[config.mk]
export PLATFORM = asap7
export DESIGN_NAME = ex_mem_flag_stage_flat
export DESIGN_NICKNAME = d
export VERILOG_FILES = /design/src/rtl/cpu_pkg.sv /design/src/rtl/ex_mem_flag_stage_if.sv /design/src/rtl/branch_cond.sv /design/src/rtl/ex_mem_flag_stage.sv /design/src/flat_wrapper.sv
export SDC_FILE = /design/constraint.sdc
export NUM_CORES = 1
export LEC_CHECK = 0
export BUFFER_PORTS_ARGS = -buffer_cell BUFx2_ASAP7_75t_R
export CORE_MARGIN = 1
export CORE_UTILIZATION = 50
export CORNER = WC
export CTS_CLUSTER_SIZE = 28
export DETAILED_ROUTE_END_ITERATION = 10
export MAX_ROUTING_LAYER = M5
export PLACE_DENSITY = 0.8
export RECOVER_POWER = 100
export SYNTH_ARGS = -nofsm -noshare
export SYNTH_HDL_FRONTEND = slang
export SYNTH_SLANG_ARGS = --single-unit
[constraint.sdc]
# times in ps, capacitances in fF
create_clock -name clk -period 1125 [get_ports clk]
set_clock_uncertainty 10 [all_clocks]
set_input_delay 337.5 -clock clk [delete_from_list [all_inputs] [get_ports clk]]
set_output_delay 337.5 -clock clk [all_outputs]
set_load 2 [all_outputs]
[src/rtl/cpu_pkg.sv]
// Shared CPU definitions: branch condition codes, flag bit positions and
// the EX/MEM stage FSM encoding.
package cpu_pkg;

    localparam logic [2:0] COND_NE  = 3'd0;
    localparam logic [2:0] COND_EQ  = 3'd1;
    localparam logic [2:0] COND_GT  = 3'd2;
    localparam logic [2:0] COND_LT  = 3'd3;
    localparam logic [2:0] COND_GTE = 3'd4;
    localparam logic [2:0] COND_LTE = 3'd5;
    localparam logic [2:0] COND_OVF = 3'd6;
    localparam logic [2:0] COND_UNC = 3'd7;

    localparam int unsigned FLAG_N = 2;
    localparam int unsigned FLAG_Z = 1;
    localparam int unsigned FLAG_V = 0;

    localparam int unsigned FLAGS_W = 3;
    localparam int unsigned COND_W  = 3;
    localparam int unsigned RD_W    = 4;
    localparam int unsigned CNT_W   = 3;

    typedef enum logic [1:0] {
        ST_RUN    = 2'd0,
        ST_SQUASH = 2'd1,
        ST_HALT   = 2'd2
    } stageState_e;

endpackage

[src/rtl/ex_mem_flag_stage_if.sv]
// EX-side inputs and MEM-side outputs of the EX/MEM flag stage.
interface ex_mem_flag_stage_if #(
    parameter int unsigned DW = 16
);
    import cpu_pkg::*;

    logic               ex_valid_i;
    logic [DW-1:0]      ex_dst_i;
    logic               ex_n_i;
    logic               ex_z_i;
    logic               ex_v_i;
    logic               ex_flag_we_i;
    logic               ex_is_branch_i;
    logic [COND_W-1:0]  ex_cond_i;
    logic [DW-1:0]      ex_target_i;
    logic [RD_W-1:0]    ex_rd_i;
    logic               ex_reg_we_i;
    logic               ex_mem_re_i;
    logic               ex_mem_we_i;
    logic [DW-1:0]      ex_store_data_i;
    logic               ex_hlt_i;
    logic               stall_i;

    logic               mem_valid_o;
    logic [DW-1:0]      mem_alu_o;
    logic [RD_W-1:0]    mem_rd_o;
    logic               mem_reg_we_o;
    logic               mem_mem_re_o;
    logic               mem_mem_we_o;
    logic [DW-1:0]      mem_store_data_o;
    logic [FLAGS_W-1:0] flags_o;
    logic               redirect_o;
    logic [DW-1:0]      redirect_pc_o;
    logic               halted_o;

    modport master (
        output ex_valid_i, ex_dst_i, ex_n_i, ex_z_i, ex_v_i, ex_flag_we_i,
               ex_is_branch_i, ex_cond_i, ex_target_i, ex_rd_i, ex_reg_we_i,
               ex_mem_re_i, ex_mem_we_i, ex_store_data_i, ex_hlt_i, stall_i,
        input  mem_valid_o, mem_alu_o, mem_rd_o, mem_reg_we_o, mem_mem_re_o,
               mem_mem_we_o, mem_store_data_o, flags_o, redirect_o,
               redirect_pc_o, halted_o
    );

    modport slave (
        input  ex_valid_i, ex_dst_i, ex_n_i, ex_z_i, ex_v_i, ex_flag_we_i,
               ex_is_branch_i, ex_cond_i, ex_target_i, ex_rd_i, ex_reg_we_i,
               ex_mem_re_i, ex_mem_we_i, ex_store_data_i, ex_hlt_i, stall_i,
        output mem_valid_o, mem_alu_o, mem_rd_o, mem_reg_we_o, mem_mem_re_o,
               mem_mem_we_o, mem_store_data_o, flags_o, redirect_o,
               redirect_pc_o, halted_o
    );

endinterface

[src/rtl/branch_cond.sv]
// Combinational evaluation of a branch condition code against the N/Z/V flags.
module branch_cond
    import cpu_pkg::*;
(
    input  logic [FLAGS_W-1:0] flags,
    input  logic [COND_W-1:0]  cond,
    output logic               taken
);

    always_comb begin
        taken = 1'b0;
        case (cond)
            COND_NE:  taken = !flags[FLAG_Z];
            COND_EQ:  taken = flags[FLAG_Z];
            COND_GT:  taken = !flags[FLAG_Z] && !flags[FLAG_N];
            COND_LT:  taken = flags[FLAG_N];
            COND_GTE: taken = flags[FLAG_Z] || !flags[FLAG_N];
            COND_LTE: taken = flags[FLAG_N] || flags[FLAG_Z];
            COND_OVF: taken = flags[FLAG_V];
            COND_UNC: taken = 1'b1;
        endcase
    end

endmodule

[src/rtl/ex_mem_flag_stage.sv]
// EX/MEM pipeline register with architectural N/Z/V flags, branch resolution,
// one-shot fetch redirect, wrong-path squash and sticky halt.
module ex_mem_flag_stage
    import cpu_pkg::*;
#(
    parameter int unsigned SQUASH_CYC = 2,
    parameter int unsigned DW         = 16
) (
    input logic               clk,
    input logic               rst_n,
    ex_mem_flag_stage_if.slave bus
);

    stageState_e        stateQ, stateD;
    logic [CNT_W-1:0]   cntQ, cntD;
    logic               validQ, validD;
    logic [DW-1:0]      aluQ, aluD;
    logic [RD_W-1:0]    rdQ, rdD;
    logic               regWeQ, regWeD;
    logic               memReQ, memReD;
    logic               memWeQ, memWeD;
    logic [DW-1:0]      storeQ, storeD;
    logic [FLAGS_W-1:0] flagsQ, flagsD;
    logic               redirectQ, redirectD;
    logic [DW-1:0]      redirectPcQ, redirectPcD;
    logic               haltedQ, haltedD;

    logic               accept;
    logic               condTrue;
    logic               taken;

    branch_cond uCond (
        .flags (flagsQ),
        .cond  (bus.ex_cond_i),
        .taken (condTrue)
    );

    assign accept = bus.ex_valid_i && !bus.stall_i && (stateQ == ST_RUN);
    assign taken  = accept && bus.ex_is_branch_i && condTrue;

    // Next-state and next-output logic; a stall leaves every register as is.
    always_comb begin
        stateD      = stateQ;
        cntD        = cntQ;
        validD      = validQ;
        aluD        = aluQ;
        rdD         = rdQ;
        regWeD      = regWeQ;
        memReD      = memReQ;
        memWeD      = memWeQ;
        storeD      = storeQ;
        flagsD      = flagsQ;
        redirectD   = redirectQ;
        redirectPcD = redirectPcQ;
        haltedD     = haltedQ;

        if (!bus.stall_i) begin
            validD    = accept;
            aluD      = bus.ex_dst_i;
            rdD       = bus.ex_rd_i;
            regWeD    = accept && bus.ex_reg_we_i;
            memReD    = accept && bus.ex_mem_re_i;
            memWeD    = accept && bus.ex_mem_we_i;
            storeD    = bus.ex_store_data_i;
            redirectD = 1'b0;

            case (stateQ)
                ST_RUN: begin
                    if (accept && bus.ex_flag_we_i) begin
                        flagsD = {bus.ex_n_i, bus.ex_z_i, bus.ex_v_i};
                    end
                    // Halt outranks a simultaneously taken branch.
                    if (accept && bus.ex_hlt_i) begin
                        stateD  = ST_HALT;
                        haltedD = 1'b1;
                    end else if (taken) begin
                        stateD      = ST_SQUASH;
                        cntD        = CNT_W'(SQUASH_CYC);
                        redirectD   = 1'b1;
                        redirectPcD = bus.ex_target_i;
                    end
                end
                ST_SQUASH: begin
                    cntD = cntQ - CNT_W'(1);
                    if (cntQ == CNT_W'(1)) begin
                        stateD = ST_RUN;
                    end
                end
                ST_HALT: begin
                    stateD = ST_HALT;
                end
                default: begin
                    stateD = ST_RUN;
                    cntD   = '0;
                end
            endcase
        end
    end

    always_ff @(posedge clk or negedge rst_n) begin
        if (!rst_n) begin
            stateQ      <= ST_RUN;
            cntQ        <= '0;
            validQ      <= 1'b0;
            aluQ        <= '0;
            rdQ         <= '0;
            regWeQ      <= 1'b0;
            memReQ      <= 1'b0;
            memWeQ      <= 1'b0;
            storeQ      <= '0;
            flagsQ      <= '0;
            redirectQ   <= 1'b0;
            redirectPcQ <= '0;
            haltedQ     <= 1'b0;
        end else begin
            stateQ      <= stateD;
            cntQ        <= cntD;
            validQ      <= validD;
            aluQ        <= aluD;
            rdQ         <= rdD;
            regWeQ      <= regWeD;
            memReQ      <= memReD;
            memWeQ      <= memWeD;
            storeQ      <= storeD;
            flagsQ      <= flagsD;
            redirectQ   <= redirectD;
            redirectPcQ <= redirectPcD;
            haltedQ     <= haltedD;
        end
    end

    assign bus.mem_valid_o      = validQ;
    assign bus.mem_alu_o        = aluQ;
    assign bus.mem_rd_o         = rdQ;
    assign bus.mem_reg_we_o     = regWeQ;
    assign bus.mem_mem_re_o     = memReQ;
    assign bus.mem_mem_we_o     = memWeQ;
    assign bus.mem_store_data_o = storeQ;
    assign bus.flags_o          = flagsQ;
    assign bus.redirect_o       = redirectQ;
    assign bus.redirect_pc_o    = redirectPcQ;
    assign bus.halted_o         = haltedQ;

endmodule

[src/flat_wrapper.sv]
// flat-port wrapper written by rule: the top's interface ports become plain ports
module ex_mem_flag_stage_flat import cpu_pkg::*;
#(
    parameter int unsigned SQUASH_CYC = 2,
    parameter int unsigned DW         = 16
)
  (clk, rst_n, bus_ex_valid_i, bus_ex_dst_i, bus_ex_n_i, bus_ex_z_i, bus_ex_v_i, bus_ex_flag_we_i, bus_ex_is_branch_i, bus_ex_cond_i, bus_ex_target_i, bus_ex_rd_i, bus_ex_reg_we_i, bus_ex_mem_re_i, bus_ex_mem_we_i, bus_ex_store_data_i, bus_ex_hlt_i, bus_stall_i, bus_mem_valid_o, bus_mem_alu_o, bus_mem_rd_o, bus_mem_reg_we_o, bus_mem_mem_re_o, bus_mem_mem_we_o, bus_mem_store_data_o, bus_flags_o, bus_redirect_o, bus_redirect_pc_o, bus_halted_o);
  ex_mem_flag_stage_if #(.DW(DW)) bus_i ();
  input logic clk;
  input logic rst_n;
  input wire logic [$bits(bus_i.ex_valid_i)-1:0] bus_ex_valid_i;
  input wire logic [$bits(bus_i.ex_dst_i)-1:0] bus_ex_dst_i;
  input wire logic [$bits(bus_i.ex_n_i)-1:0] bus_ex_n_i;
  input wire logic [$bits(bus_i.ex_z_i)-1:0] bus_ex_z_i;
  input wire logic [$bits(bus_i.ex_v_i)-1:0] bus_ex_v_i;
  input wire logic [$bits(bus_i.ex_flag_we_i)-1:0] bus_ex_flag_we_i;
  input wire logic [$bits(bus_i.ex_is_branch_i)-1:0] bus_ex_is_branch_i;
  input wire logic [$bits(bus_i.ex_cond_i)-1:0] bus_ex_cond_i;
  input wire logic [$bits(bus_i.ex_target_i)-1:0] bus_ex_target_i;
  input wire logic [$bits(bus_i.ex_rd_i)-1:0] bus_ex_rd_i;
  input wire logic [$bits(bus_i.ex_reg_we_i)-1:0] bus_ex_reg_we_i;
  input wire logic [$bits(bus_i.ex_mem_re_i)-1:0] bus_ex_mem_re_i;
  input wire logic [$bits(bus_i.ex_mem_we_i)-1:0] bus_ex_mem_we_i;
  input wire logic [$bits(bus_i.ex_store_data_i)-1:0] bus_ex_store_data_i;
  input wire logic [$bits(bus_i.ex_hlt_i)-1:0] bus_ex_hlt_i;
  input wire logic [$bits(bus_i.stall_i)-1:0] bus_stall_i;
  output wire logic [$bits(bus_i.mem_valid_o)-1:0] bus_mem_valid_o;
  output wire logic [$bits(bus_i.mem_alu_o)-1:0] bus_mem_alu_o;
  output wire logic [$bits(bus_i.mem_rd_o)-1:0] bus_mem_rd_o;
  output wire logic [$bits(bus_i.mem_reg_we_o)-1:0] bus_mem_reg_we_o;
  output wire logic [$bits(bus_i.mem_mem_re_o)-1:0] bus_mem_mem_re_o;
  output wire logic [$bits(bus_i.mem_mem_we_o)-1:0] bus_mem_mem_we_o;
  output wire logic [$bits(bus_i.mem_store_data_o)-1:0] bus_mem_store_data_o;
  output wire logic [$bits(bus_i.flags_o)-1:0] bus_flags_o;
  output wire logic [$bits(bus_i.redirect_o)-1:0] bus_redirect_o;
  output wire logic [$bits(bus_i.redirect_pc_o)-1:0] bus_redirect_pc_o;
  output wire logic [$bits(bus_i.halted_o)-1:0] bus_halted_o;
  assign bus_i.ex_valid_i = bus_ex_valid_i;
  assign bus_i.ex_dst_i = bus_ex_dst_i;
  assign bus_i.ex_n_i = bus_ex_n_i;
  assign bus_i.ex_z_i = bus_ex_z_i;
  assign bus_i.ex_v_i = bus_ex_v_i;
  assign bus_i.ex_flag_we_i = bus_ex_flag_we_i;
  assign bus_i.ex_is_branch_i = bus_ex_is_branch_i;
  assign bus_i.ex_cond_i = bus_ex_cond_i;
  assign bus_i.ex_target_i = bus_ex_target_i;
  assign bus_i.ex_rd_i = bus_ex_rd_i;
  assign bus_i.ex_reg_we_i = bus_ex_reg_we_i;
  assign bus_i.ex_mem_re_i = bus_ex_mem_re_i;
  assign bus_i.ex_mem_we_i = bus_ex_mem_we_i;
  assign bus_i.ex_store_data_i = bus_ex_store_data_i;
  assign bus_i.ex_hlt_i = bus_ex_hlt_i;
  assign bus_i.stall_i = bus_stall_i;
  assign bus_mem_valid_o = bus_i.mem_valid_o;
  assign bus_mem_alu_o = bus_i.mem_alu_o;
  assign bus_mem_rd_o = bus_i.mem_rd_o;
  assign bus_mem_reg_we_o = bus_i.mem_reg_we_o;
  assign bus_mem_mem_re_o = bus_i.mem_mem_re_o;
  assign bus_mem_mem_we_o = bus_i.mem_mem_we_o;
  assign bus_mem_store_data_o = bus_i.mem_store_data_o;
  assign bus_flags_o = bus_i.flags_o;
  assign bus_redirect_o = bus_i.redirect_o;
  assign bus_redirect_pc_o = bus_i.redirect_pc_o;
  assign bus_halted_o = bus_i.halted_o;
  ex_mem_flag_stage #(.SQUASH_CYC(SQUASH_CYC), .DW(DW)) u_core (.clk(clk), .rst_n(rst_n), .bus(bus_i));
endmodule
Word-level counts from Yosys, hierarchy flattened
Index checks and enable logic that the tools add are counted.
{ "word_totals": {"ff_bits": 66, "out_inout_bits": 61, "wordCells": 64, "input_bits": 68} }
{ "classes": {"eq_ne": 14, "bitwise": 3, "n_mux": 11, "n_reduce_logical": 22, "n_addsub": 1} }
{ "ops": {"columns": ["cell", "n"], "rows": [
  ["3-bit == test (second input constant)", 4],
  ["1-bit logical AND", 10],
  ["3-bit case mux with 3 select lines", 1],
  ["3-bit AND reduction", 3],
  ["1-bit case mux with 8 select lines", 1],
  ["4-bit AND reduction", 2],
  ["3-bit by 1-bit == test with 1-bit output (second input constant)", 2],
  ["3-bit by 2-bit == test with 1-bit output (second input constant)", 2],
  ["2-bit 2-to-1 mux", 3],
  ["3-bit 2-to-1 mux", 2],
  ["2-bit case mux with 3 select lines", 1],
  ["2-bit by 1-bit != test with 1-bit output (second input constant)", 2],
  ["1-bit zero test", 3],
  ["3-bit zero test", 1],
  ["1-bit 2-to-1 mux", 3],
  ["3-bit by 2-bit != test with 1-bit output (second input constant)", 1],
  ["1-bit inverter", 3],
  ["3-bit by 1-bit subtractor with 3-bit output (second input constant)", 1],
  ["2-bit by 1-bit == test with 1-bit output (second input constant)", 1],
  ["2-bit == test (second input constant)", 1],
  ["2-bit zero test", 1],
  ["1-bit logical OR", 2],
  ["2-bit != test (second input constant)", 1]
]} }

Longest topological paths before layout
Gate-level depths: netlist (run 1).
{ "logic_depth": {"ltp_word": 8, "ltp_mapped": 8, "mapped_depth_nobuf": 5} }

Modules after synthesis
A second synthesis (run 1) with hierarchy kept.
{ "unflattened": {"cells_unflattened": 302, "hier_area_um2": 43.784} }
{ "modules_own_cells": {"columns": ["module", "n_inst", "area_each_um2", "cells_each", "seq_area_each_um2"], "rows": [
  ["ex_mem_flag_stage", 1, 42.705, 290, 25.019],
  ["branch_cond", 1, 1.079, 12, 0.000]
]} }

Worst setup path before layout (run 1)
No wires, ideal clock.
{ "synth_path": {"kind": "input port to flip-flop", "startpoint": "input port bus_stall_i", "endpoint": "register u_core.redirectPcQ[10], in the netlist u_core.bus.redirect_pc_o[10]", "setup_slack_ps": 484.7, "cell_stages": 8, "setup_time_ps": 34.1, "required_time_ps": 1080.9, "t_arrival_ps": 596.1, "path_buffers": 3, "path_cell_list": "BUFx4f > INVx5 > NAND2x1 > OR4x1 > BUFx6f > NOR3x2 > BUFx6f > OA21x2"} }
{ "synth_between": {"elab_chain_len": 6, "word_cells_on_any_way": 9, "cone_classes": "2 x bitwise; 7 x reduce/logical"} }
{ "synth_rtl": {"columns": ["item", "line_no", "rtl"], "rows": [
  ["start, declared", "flat_wrapper.sv:26", "input wire logic [$bits(bus_i.stall_i)-1:0] bus_stall_i;"],
  ["1-bit zero test", "ex_mem_flag_stage.sv:38", "assign accept = bus.ex_valid_i && !bus.stall_i && (stateQ == ST_RUN);"],
  ["1-bit logical AND (2 in series)", "ex_mem_flag_stage.sv:38", null],
  ["1-bit logical AND, on equally long branches", "ex_mem_flag_stage.sv:39, ex_mem_flag_stage.sv:73", null],
  ["1-bit logical AND or 1-bit inverter (tied branches)", null, null],
  ["4-bit AND reduction (no line) *", null, null],
  ["end signal, assigned", "ex_mem_flag_stage.sv:127", "redirectPcQ <= redirectPcD;"],
  ["end, declared", "ex_mem_flag_stage.sv:25", "logic [DW-1:0] redirectPcQ, redirectPcD;"]
]} }
Mark *: on every way between the ends. The rest lies on a longest branch, timed or not.
A chain may end at the register's enable or synchronous reset.

Worst setup path after layout (run 1)
{ "layout_path": {"startpoint": "input port bus_stall_i", "endpoint": "register u_core.redirectPcQ[8], in the netlist u_core.bus.redirect_pc_o[8]"} }
The elaborated chain is that of the path after synthesis.

==> summary.txt, run 1 <==
Outcome
  – Outcome: finished with violations
  – Failing checks: slew limit

STA
  – Max_slew headroom: -0.304
  – # setup viols final: 0
  – Least-Margin Pin Slew: 417 ps
  – Fin. max-slew vios: 41
  – RSZ-0062 raised after global routing: false
  – Period minus WS final: about 850 ps
  – Setup TNS: 0 ps
  – Max Fclk: 1180 MHz
  – Fin. Hold Viols: 0
  – Final period util: 0.753

Pwr
  – Flop pwr share: 0.417
  – Final Total Pwr: 171 uW
  – Clock power frac: 0.202
  – P_sw: 56.3 uW
  – Leakage: 0.538 uW
  – Maximum VDD drop: 0.000917 V
  – Comb power frac: 0.381
  – Power Density: 2890 nW/um^2
  – Internal power: 114 uW
  – Switching part of the total: 0.329

Floorplanning
  – Vert. Die Dim: 11.5 um
  – FP Rows: 34
  – Initial Utilization: 0.523
  – Ports: 129
  – Core area: 86.8 sq um
  – Die width: around 12 um
  – DIE AREA: 133 sq um

Clocking
  – CTS root buffer: BUFx2
  – H-tree Lvls: 3
  – Clk buf depth: 2
  – Insertion delay to the later sink of the worst-skew pair: 92 ps
  – CTS buffer count: 9
  – Hold-fix buffers, CTS: 0
  – CTS tree: built
  – Clock transition at path regs: about 44 ps
  – Post-CTS sizing: 0
  – Clock sink count: 66
  – Post-CTS Setup Inserts: 0

Worst setup path
  – Crit end category: flop
  – Slowest stage delay, CP: ~180 ps
  – CP required: 1178 ps
  – Crit start category: input port
  – Cell chain of the critical path: BUFx2, INVx1, NAND2x1, OR4x1, NOR3x1, OA21x2
  – Crit-path max FO: 40
  – CP max-delay cell: INVx1
  – CP Class: in -> reg
  – WP data arrival: 900 ps

Route
  – Wirelength, routed: 920 um
  – Avg Vias per Cell: 5.93
  – Via count: roughly 3,400
  – Routed Antenna Nets: 0
  – Initial drt markers: 101
  – Avg WL per Cell: 1.60 um
  – DRC Markers: 0
  – Drt pass-1 iters: 3

Yosys
  – Yosys cell types: 29
  – Top cells by count, synth: INVx1, DFFASRHQNx1, AO21x1
  – Mapped Area: 45.3 sq um
  – Main flop type after synthesis: DFFASRHQNx1
  – Syn. warnings: 1
  – Mean Syn Cell Area: 0.144 sq um
  – Yosys reg bits: 66
  – Ys async rst share: 1.00
  – Top cell type's share of synthesized area: 0.552
  – Synth area leader: DFFASRHQNx1
  – Syn Inst Count: around 310
  – Largest cells by area after synthesis: DFFASRHQNx1, AO21x1, AND2x2, INVx1, OA21x2
  – Sequential-to-total area share from yosys stat: 0.552
  – Top-count cell post-synth: INVx1

Global routing
  – M2 Use GR: 0.202
  – Total GRT Usage: 0.111
  – GR Util M4: 0.0323
  – First-pass GRT wire length: 1490 um
  – GRT Max-Usage Layer: M2
  – M3 Usage GRT: 0.152
  – Number of global-route vias before repair: 3,232
  – Largest net degree at the start of global routing: 45
  – Total grt overflow: 0

Final layout
  – Nets: 571
  – Ant. Diodes: 0
  – Post-route cell area: 59.2 sq um
  – Final Util: 0.682
  – Synthesis-to-layout area growth: 30.6%
  – Share of post-route cells with drive strength above 1: 0.412

Min path
  – Hold WC Path Type: reg -> reg

Placement
  – I/O Buffers: 128
  – DP Wirelength: 704 um
  – Post-Place Cell Area: 57.9 sq um
  – Routability cong.: 0.558

Job
  – Max cap viols: 0
## power groups by stage
stage	Combinational, uW	Clock (uW)	Sequential [uW]
final	65.1	34.6	71.5
after CTS	65.9	34.9	71.6
after detailed placement	65.7	0	72.8
after global placement	65.0	0	72.7
after global routing	68.4	36.6	72.1
after floorplan	46.9	0	71.6
## kinds of logic after synthesis
group,after synthesis,share of synthesized area
AO/OA/AOI/OAI,78,0.170
buffers and inverters,90,0.111
flip-flops,66,0.552
other,1,0.000965
AND/OR/NAND/NOR,79,0.165
## layout make-up
class,instances,area [sq um]
fill,509,27.6
sequential,66,25.0
multi-input combinational,157,15.1
timing repair buffer,130,9.48
inverter,73,3.19
tie,66,2.89
tap,68,1.98
clock buffer,14,1.46
clock inverter,1,0.0729
## final timing paths
| path | to | cells after the start | slack, ps | startpoint |
|---|---|---|---|---|
| worst max-delay path | u_core.bus.redirect_pc_o[8]$_DFFE_PN0P_ | 6 | 278 | bus_stall_i |
| worst min register to register | u_core.bus.halted_o$_DFFE_PN0P_ | 2 | 92 | u_core.bus.halted_o$_DFFE_PN0P_ |
| min in group asynchronous | u_core.bus.mem_store_data_o[2]$_DFFE_PN0N_ | 1 | 273 | rst_n |
| worst max register to register | u_core.bus.redirect_pc_o[8]$_DFFE_PN0P_ | 5 | 569 | u_core.stateQ[0]$_DFFE_PN0P_ |
| max in group asynchronous | u_core.bus.mem_alu_o[7]$_DFFE_PN0N_ | 2 | 615 | rst_n |
| worst min-delay path | u_core.bus.halted_o$_DFFE_PN0P_ | 2 | 92 | u_core.bus.halted_o$_DFFE_PN0P_ |
## state kept, by name, summed over array words and instances (netlist names), 2 cells and up
register / count
u_core.bus.mem_alu_o: 16
u_core.bus.flags_o: 3
u_core.bus.redirect_pc_o: 16
u_core.bus.mem_store_data_o: 16
u_core.cntQ: 3
u_core.stateQ: 2
u_core.bus.mem_rd_o: 4
## metal layers
| layer | share of wire | wire [um] |
|---|---|---|
| M7 | 0 | 0 |
| M6 | 0 | 0 |
| M5 | 0.059 | 54 |
| M4 | 0.12 | 112 |
| M3 | 0.44 | 405 |
| M2 | 0.38 | 348 |
## critical path, delay by kind of cell
family	cells	cell delay, ps
compound gates	1	65
buf+inv	2	206
simple gates	3	279
## per-stage QoR
stage	setup WS (ps)	cells	hold WS [ps]
final	278	575	91.5
after global routing	262	575	96.2
after CTS	478	575	92.1
after detailed placement	380	560	92.6
after global placement	384	560	92.0
after floorplan	485	379	93.9
## cell usage in the layout (no fill, tap or decap), drive strengths merged, types with 2 or more instances in the layout
cell type,synthesis,final
BUF,17,144
AND4,2,2
TIEHI,1,66
OA31,2,2
AO21,49,49
INV,73,74
OR4,18,18
AND3,10,10
OA211,2,2
OR3,3,3
NAND2,3,3
NOR2,3,3
DFFASRHQN,66,66
AO22,3,3
OA21,19,19
AND2,38,38
Note: power is estimated with default switching activity, not from simulation.
==> run 2: changes to the inputs <==
--- a/config.mk
+++ b/config.mk
@@ -7,12 +7,12 @@
 export LEC_CHECK = 0
 export BUFFER_PORTS_ARGS = -buffer_cell BUFx2_ASAP7_75t_R
 export CORE_MARGIN = 1
-export CORE_UTILIZATION = 50
+export CORE_UTILIZATION = 46
 export CORNER = WC
 export CTS_CLUSTER_SIZE = 28
 export DETAILED_ROUTE_END_ITERATION = 10
 export MAX_ROUTING_LAYER = M5
-export PLACE_DENSITY = 0.8
+export PLACE_DENSITY = 0.78
 export RECOVER_POWER = 100
 export SYNTH_ARGS = -nofsm -noshare
 export SYNTH_HDL_FRONTEND = slang
==> constraint.sdc (replaced) <==
# times in ps, capacitances in fF
create_clock -name clk -period 710 [get_ports clk]
set_clock_uncertainty 10 [all_clocks]
set_input_delay 213 -clock clk [delete_from_list [all_inputs] [get_ports clk]]
set_output_delay 213 -clock clk [all_outputs]
set_load 2 [all_outputs]
==> run 2 against run 1 <==
Effect of this change: the run still ends with slew limit unresolved; final area increased by 0.30%; register-to-register slack got worse by 410 ps; largest power group unchanged; total power increased by 57%; critical path depth decreased by 1; sequential share of layout area decreased by 0.12 points.
==> summary.txt, run 2 (same netlist as run 1, synthesis figures left out) <==
Worst setup path
  – WP data arrival: 602 ps (was 900 ps)
  – Crit start category: flop (was input port)
  – CP required: 763 ps (was 1178 ps)
  – CP Class: reg -> reg (was in -> reg)
  – Crit-path max FO: 17 (was 40)
  – Crit end category: flop (unchanged)

Final layout
  – Synthesis-to-layout area growth: 30.9% (was 30.6%)
  – Ant. Diodes: 0 (unchanged)
  – Nets: 572 (was 571)
  – Multi-input combinational cell area: 15.1 sq um (unchanged)
  – Fin cells: 580 (was 575)
  – Fillers: 535 (was 509)
  – Commonest non-fill, non-tap cell in the layout: BUFx2 (unchanged)
  – Final Util: 0.618 (was 0.682)
  – Most frequent cells in the layout: BUFx2, INVx1, DFFASRHQNx1, TIEHIx1, AO21x1 (unchanged)
  – Share of post-route cells with drive strength above 1: 0.415 (was 0.412)
  – Storage cell area: 25.0 sq um (unchanged)

Route
  – Via count: 3,422 (was 3,407)
  – Avg WL per Cell: 1.62 um (was 1.60 um)
  – Initial drt markers: 84 (was 101)
  – DRC Markers: 0 (unchanged)
  – Avg Vias per Cell: 5.90 (was 5.93)
  – Wirelength, routed: 940 um (was 920 um)
  – Routed Antenna Nets: 0 (unchanged)
  – Drt pass-1 iters: 2 (was 3)

STA
  – Setup TNS: 0 ps (unchanged)
  – Max_slew headroom: -0.0669 (was -0.304)
  – Period minus WS final: between 500 and 600 ps
  – Fin. max-slew vios: 52 (was 41)
  – RSZ-0062 raised after global routing: false (unchanged)
  – # setup viols final: 0 (unchanged)
  – Least-Margin Pin Slew: 341 ps (was 417 ps)
  – Final period util: 0.774
  – Fin. Hold Viols: 0 (unchanged)
  – Max Fclk: 1820 MHz

Outcome
  – Failing checks: slew limit (unchanged)
  – Outcome: finished with violations (unchanged)

Floorplanning
  – Die width: 11.9 um (was 11.5 um)
  – Vert. Die Dim: 11.9 um (was 11.5 um)
  – FP Rows: 36 (was 34)
  – Ports: 129 (unchanged)
  – Core area: 96.1 sq um (was 86.8 sq um)
  – Initial Utilization: 0.472 (was 0.523)
  – DIE AREA: 142 sq um (was 133 sq um)

Clocking
  – Insertion delay to the later sink of the worst-skew pair: 93 ps (was 92 ps)
  – H-tree Lvls: 3 (unchanged)
  – Clock sink count: 66 (unchanged)
  – Post-CTS sizing: 0 (unchanged)
  – CTS tree: built (unchanged)
  – Clock transition at path regs: 45 ps (was 44 ps)
  – Clk buf depth: 2 (unchanged)
  – Post-CTS Setup Inserts: 0 (unchanged)
  – CTS root buffer: BUFx2 (unchanged)
  – CTS buffer count: 9 (unchanged)
  – Hold-fix buffers, CTS: 0 (unchanged)

Min path
  – Hold WC Path Type: reg -> reg (unchanged)

Global routing
  – Largest net degree at the start of global routing: 52 (was 45)
  – Number of global-route vias before repair: 3,286 (was 3,232)
  – First-pass GRT wire length: 1480 um (was 1490 um)
  – Total GRT Usage: 0.106 (was 0.111)
  – Total grt overflow: 0 (unchanged)

Pwr
  – Maximum VDD drop: 0.00139 V (was 0.000917 V)
  – Switching part of the total: 0.332 (was 0.329)
  – P_sw: 89.4 uW (was 56.3 uW)
  – Power Density: 4540 nW/um^2 (was 2890 nW/um^2)
  – Leakage: 0.539 uW (was 0.538 uW)
  – Flop pwr share: 0.420 (was 0.417)
  – Internal power: 180 uW (was 114 uW)
  – Clock power frac: 0.197 (was 0.202)
  – Comb power frac: 0.383 (was 0.381)

Placement
  – DP Wirelength: 713 um (was 704 um)
  – I/O Buffers: 128 (unchanged)
  – Placed Cells: 565 (was 560)
  – Routability cong.: 0.583 (was 0.558)

Job
  – Max cap viols: 0 (unchanged)
[run 2: cell types whose count changed in the layout (fill, tap and decap cells not counted)]
cell / change
INVx1: -1
BUFx2: +2
BUFx10: +1
INVx5: +1
BUFx8: -2
[run 2: layout make-up]
cell class	instances	area share
clock buffer	14	0.0233
clock inverter	1	0.00123
inverter	73	0.0548
multi-input combinational	157	0.254
sequential	66	0.422
tap	72	0.0354
tie	66	0.0486
timing repair buffer	131	0.161
[run 2: worst max-delay path, cell delays in order, from the launching register on]
cell and delay (ps):
DFFASRHQNx1 142, AND2x4 52, NAND2x1 13, OR4x1 123, NOR3x1 113, OA21x2 64
[run 2: path summary, 6_finish.rpt]
path,to,slack [ps],start,cells past startpoint
worst max-delay path,u_core.bus.redirect_pc_o[2]$_DFFE_PN0P_,161,u_core.stateQ[0]$_DFFE_PN0P_,5
worst min-delay path,u_core.bus.halted_o$_DFFE_PN0P_,90,u_core.bus.halted_o$_DFFE_PN0P_,2
worst max register to register,u_core.bus.redirect_pc_o[2]$_DFFE_PN0P_,161,u_core.stateQ[0]$_DFFE_PN0P_,5
worst min register to register,u_core.bus.halted_o$_DFFE_PN0P_,90,u_core.bus.halted_o$_DFFE_PN0P_,2
max in group asynchronous,u_core.bus.mem_store_data_o[15]$_DFFE_PN0N_,303,rst_n,2
min in group asynchronous,u_core.bus.mem_store_data_o[5]$_DFFE_PN0N_,176,rst_n,1
[run 2: metal layers]
metal,routed length (um),global-route usage,vias up
M7,0,-,-
M6,0,-,0
M5,56,0.0326,0
M4,133,0.0330,62
M3,413,0.154,277
M2,337,0.182,1773
M1,-,-,1310
[run 2: through the flow]
step	setup WS (ps)	hold WS, ps	total power (uW)	instance area [sq um]
after floorplan	194	93.9	187	48.2
after global placement	110	89.3	218	58.1
after detailed placement	102	91.1	220	58.1
after CTS	198	90.4	272	59.5
after global routing	142	94.8	279	59.4
final	161	90.4	270	59.4
[run 2: power by group through the flow]
stage	logic, uW	registers (uW)	clock network (uW)
finish	103	113	53.0
global route	109	114	56.2
CTS	104	113	53.7
detailed placement	104	116	0
global placement	103	115	0
floorplan	74.1	113	0
==> run 3: changes to the inputs <==
==> constraint.sdc (replaced) <==
# times in ps, capacitances in fF
create_clock -name clk -period 492 [get_ports clk]
set_clock_uncertainty 10 [all_clocks]
set_input_delay 147.6 -clock clk [delete_from_list [all_inputs] [get_ports clk]]
set_output_delay 147.6 -clock clk [all_outputs]
set_load 2 [all_outputs]
==> run 3 against run 2 <==
Effect of this change: the flow now finishes without violations; critical path depth unchanged; worst hold slack got worse by 36 ps; die area unchanged; critical path type unchanged; critical endpoint is now u_core.bus.redirect_pc_o[11]$_DFFE_PN0P_.
==> summary.txt, run 3 (same netlist as run 1, synthesis figures left out) <==
Clocking
  – Hold-fix buffers, CTS: 0 (unchanged)
  – Post-CTS sizing: 0 (unchanged)
  – Insertion delay to the later sink of the worst-skew pair: 94 ps (was 93 ps)
  – CTS root buffer: BUFx2 (unchanged)
  – CTS buffer count: 9 (unchanged)
  – Post-CTS Setup Inserts: 0 (unchanged)
  – CTS tree: built (unchanged)
  – H-tree Lvls: 3 (unchanged)
  – Clock sink count: 66 (unchanged)
  – Clock transition at path regs: 52 ps (was 45 ps)
  – Clk buf depth: 2 (unchanged)

Worst setup path
  – Slowest stage delay, CP: 124 ps (was 142 ps)
  – FF-to-FF setup slack: 50 ps (was 161 ps)
  – Worst setup path endpoint: u_core.bus.redirect_pc_o[11]$_DFFE_PN0P_ (was u_core.bus.redirect_pc_o[2]$_DFFE_PN0P_)
  – Crit start category: flop (unchanged)
  – CP required: 546 ps (was 763 ps)
  – R2R Path Start: u_core.stateQ[1]$_DFFE_PN0P_ (was u_core.stateQ[0]$_DFFE_PN0P_)
  – Crit-path max FO: 17 (unchanged)
  – CP Class: reg -> reg (unchanged)
  – R2R Path End: u_core.bus.redirect_pc_o[11]$_DFFE_PN0P_ (was u_core.bus.redirect_pc_o[2]$_DFFE_PN0P_)
  – WP data arrival: 495 ps (was 602 ps)
  – Top delay family on crit path: simple AND/OR/NAND/NOR gates (unchanged)
  – Cell chain of the critical path: AND2x4, NAND2x1, OR4x1, NOR3x2, OA21x2 (was AND2x4, NAND2x1, OR4x1, NOR3x1, OA21x2)
  – WP buf/inv: 0 (unchanged)
  – CP max-delay cell: DFFASRHQNx1 (unchanged)
  – Worst Reg-to-Reg Cells: 5 (unchanged)
  – Crit end category: flop (unchanged)
  – Cell count along the critical path: 5 (unchanged)
  – Critical path origin: u_core.stateQ[1]$_DFFE_PN0P_ (was u_core.stateQ[0]$_DFFE_PN0P_)

Global routing
  – Largest net degree at the start of global routing: 45 (was 52)
  – First-pass GRT wire length: 1480 um (about the same)
  – Number of global-route vias before repair: 3,318 (was 3,286)
  – Total grt overflow: 0 (unchanged)
  – Total GRT Usage: 0.105 (was 0.106)

Final layout
  – Final Util: 0.626 (was 0.618)
  – Share of post-route cells with drive strength above 1: 0.425 (was 0.415)
  – Ant. Diodes: 0 (unchanged)
  – Nets: 578 (was 572)
  – Synthesis-to-layout area growth: 32.7% (was 30.9%)
  – Commonest non-fill, non-tap cell in the layout: BUFx2 (unchanged)
  – Most frequent cells in the layout: BUFx2, INVx1, DFFASRHQNx1, TIEHIx1, AO21x1 (unchanged)

STA
  – Period minus WS final: 442 ps (was 549 ps)
  – Least-Margin Pin Slew: 297 ps (was 341 ps)
  – # setup viols final: 0 (unchanged)
  – Setup TNS: 0 ps (unchanged)
  – Fin. Hold Viols: 0 (unchanged)
  – Max_slew headroom: 0.0705 (was -0.0669)
  – Max Fclk: 2260 MHz (was 1820 MHz)
  – Fin. max-slew vios: 0 (was 52)
  – RSZ-0062 raised after global routing: false (unchanged)
  – Final period util: 0.897 (was 0.774)

Outcome
  – Outcome: completed (was finished with violations)

Floorplanning
  – FP Rows: 36 (unchanged)
  – Die width: 11.9 um (unchanged)
  – DIE AREA: 142 sq um (unchanged)
  – Core area: 96.1 sq um (unchanged)
  – Initial Utilization: 0.472 (unchanged)
  – Ports: 129 (unchanged)
  – Vert. Die Dim: 11.9 um (unchanged)

Pwr
  – Maximum VDD drop: 0.00216 V (was 0.00139 V)
  – Leakage: 0.558 uW (was 0.539 uW)
  – Power Density: 6550 nW/um^2 (was 4540 nW/um^2)

Route
  – Initial drt markers: 82 (was 84)
  – Avg Vias per Cell: 5.82 (was 5.90)
  – Routed Antenna Nets: 0 (unchanged)
  – Drt pass-1 iters: 3 (was 2)
  – Avg WL per Cell: 1.55 um (was 1.62 um)
  – DRC Markers: 0 (unchanged)
  – Wirelength, routed: 912 um (was 940 um)
  – Via count: 3,414 (was 3,422)

Job
  – Max cap viols: 0 (unchanged)

Placement
  – DP Wirelength: 704 um (was 713 um)
  – Routability cong.: 0.555 (was 0.583)
  – I/O Buffers: 128 (unchanged)

Min path
  – Hold WC Path Type: in -> async (was reg -> reg)
run 3: changes by cell type in the layout (fill, tap and decap cells not counted), sizes merged:
| cell | previous run | this run |
|---|---|---|
| BUF | 145 | 150 |
| INV | 74 | 76 |
run 3: per-stage QoR:
step	total power [uW]	instance area, sq um	hold slack, ps	setup WS [ps]	instances
global route	409	60.2	52.2	34.6	587
floorplan	270	48.2	93.9	41.6	379
global placement	317	58.7	92.0	25.4	571
CTS	396	60.3	39.4	52.5	587
detailed placement	319	58.7	93.1	16.3	571
finish	394	60.2	54.3	50.5	587
run 3: routing by layer:
metal	global-route usage	routed length, um	share of wire
M6	-	0	0
M3	0.143	377	0.41
M2	0.188	356	0.39
M7	-	0	0
M4	0.0324	116	0.13
M5	0.0362	62	0.068
run 3: worst reg2reg max path, stage delays in order, from the launching register on:
cell         delay [ps]
DFFASRHQNx1         124
AND2x4               43
NAND2x1              13
OR4x1                98
NOR3x2               68
OA21x2               55
run 3: worst min path at each step:
stage,from,endpoint,slack (ps),cells past startpoint
after floorplan,u_core.stateQ[0]$_DFFE_PN0P_,u_core.stateQ[0]$_DFFE_PN0P_,94,2
after global placement,u_core.bus.halted_o$_DFFE_PN0P_,u_core.bus.halted_o$_DFFE_PN0P_,92,2
after detailed placement,u_core.bus.halted_o$_DFFE_PN0P_,u_core.bus.halted_o$_DFFE_PN0P_,93,2
after CTS,rst_n,u_core.bus.mem_store_data_o[4]$_DFFE_PN0N_,39,1
after global routing,rst_n,u_core.bus.mem_store_data_o[4]$_DFFE_PN0N_,52,1
final,rst_n,u_core.bus.mem_store_data_o[5]$_DFFE_PN0N_,54,1
run 3: power by group:
part	switching, uW	internal (uW)
Clock	42.5	36.7
Combinational	76.5	75.8
Sequential	13.4	148
run 3: layout make-up:
cell class,count,area [sq um]
multi-input combinational,157,15.2
tie,66,2.89
fill,545,35.9
clock inverter,3,0.233
sequential,66,25.0
inverter,73,3.25
clock buffer,13,1.31
timing repair buffer,137,10.1
tap,72,2.10
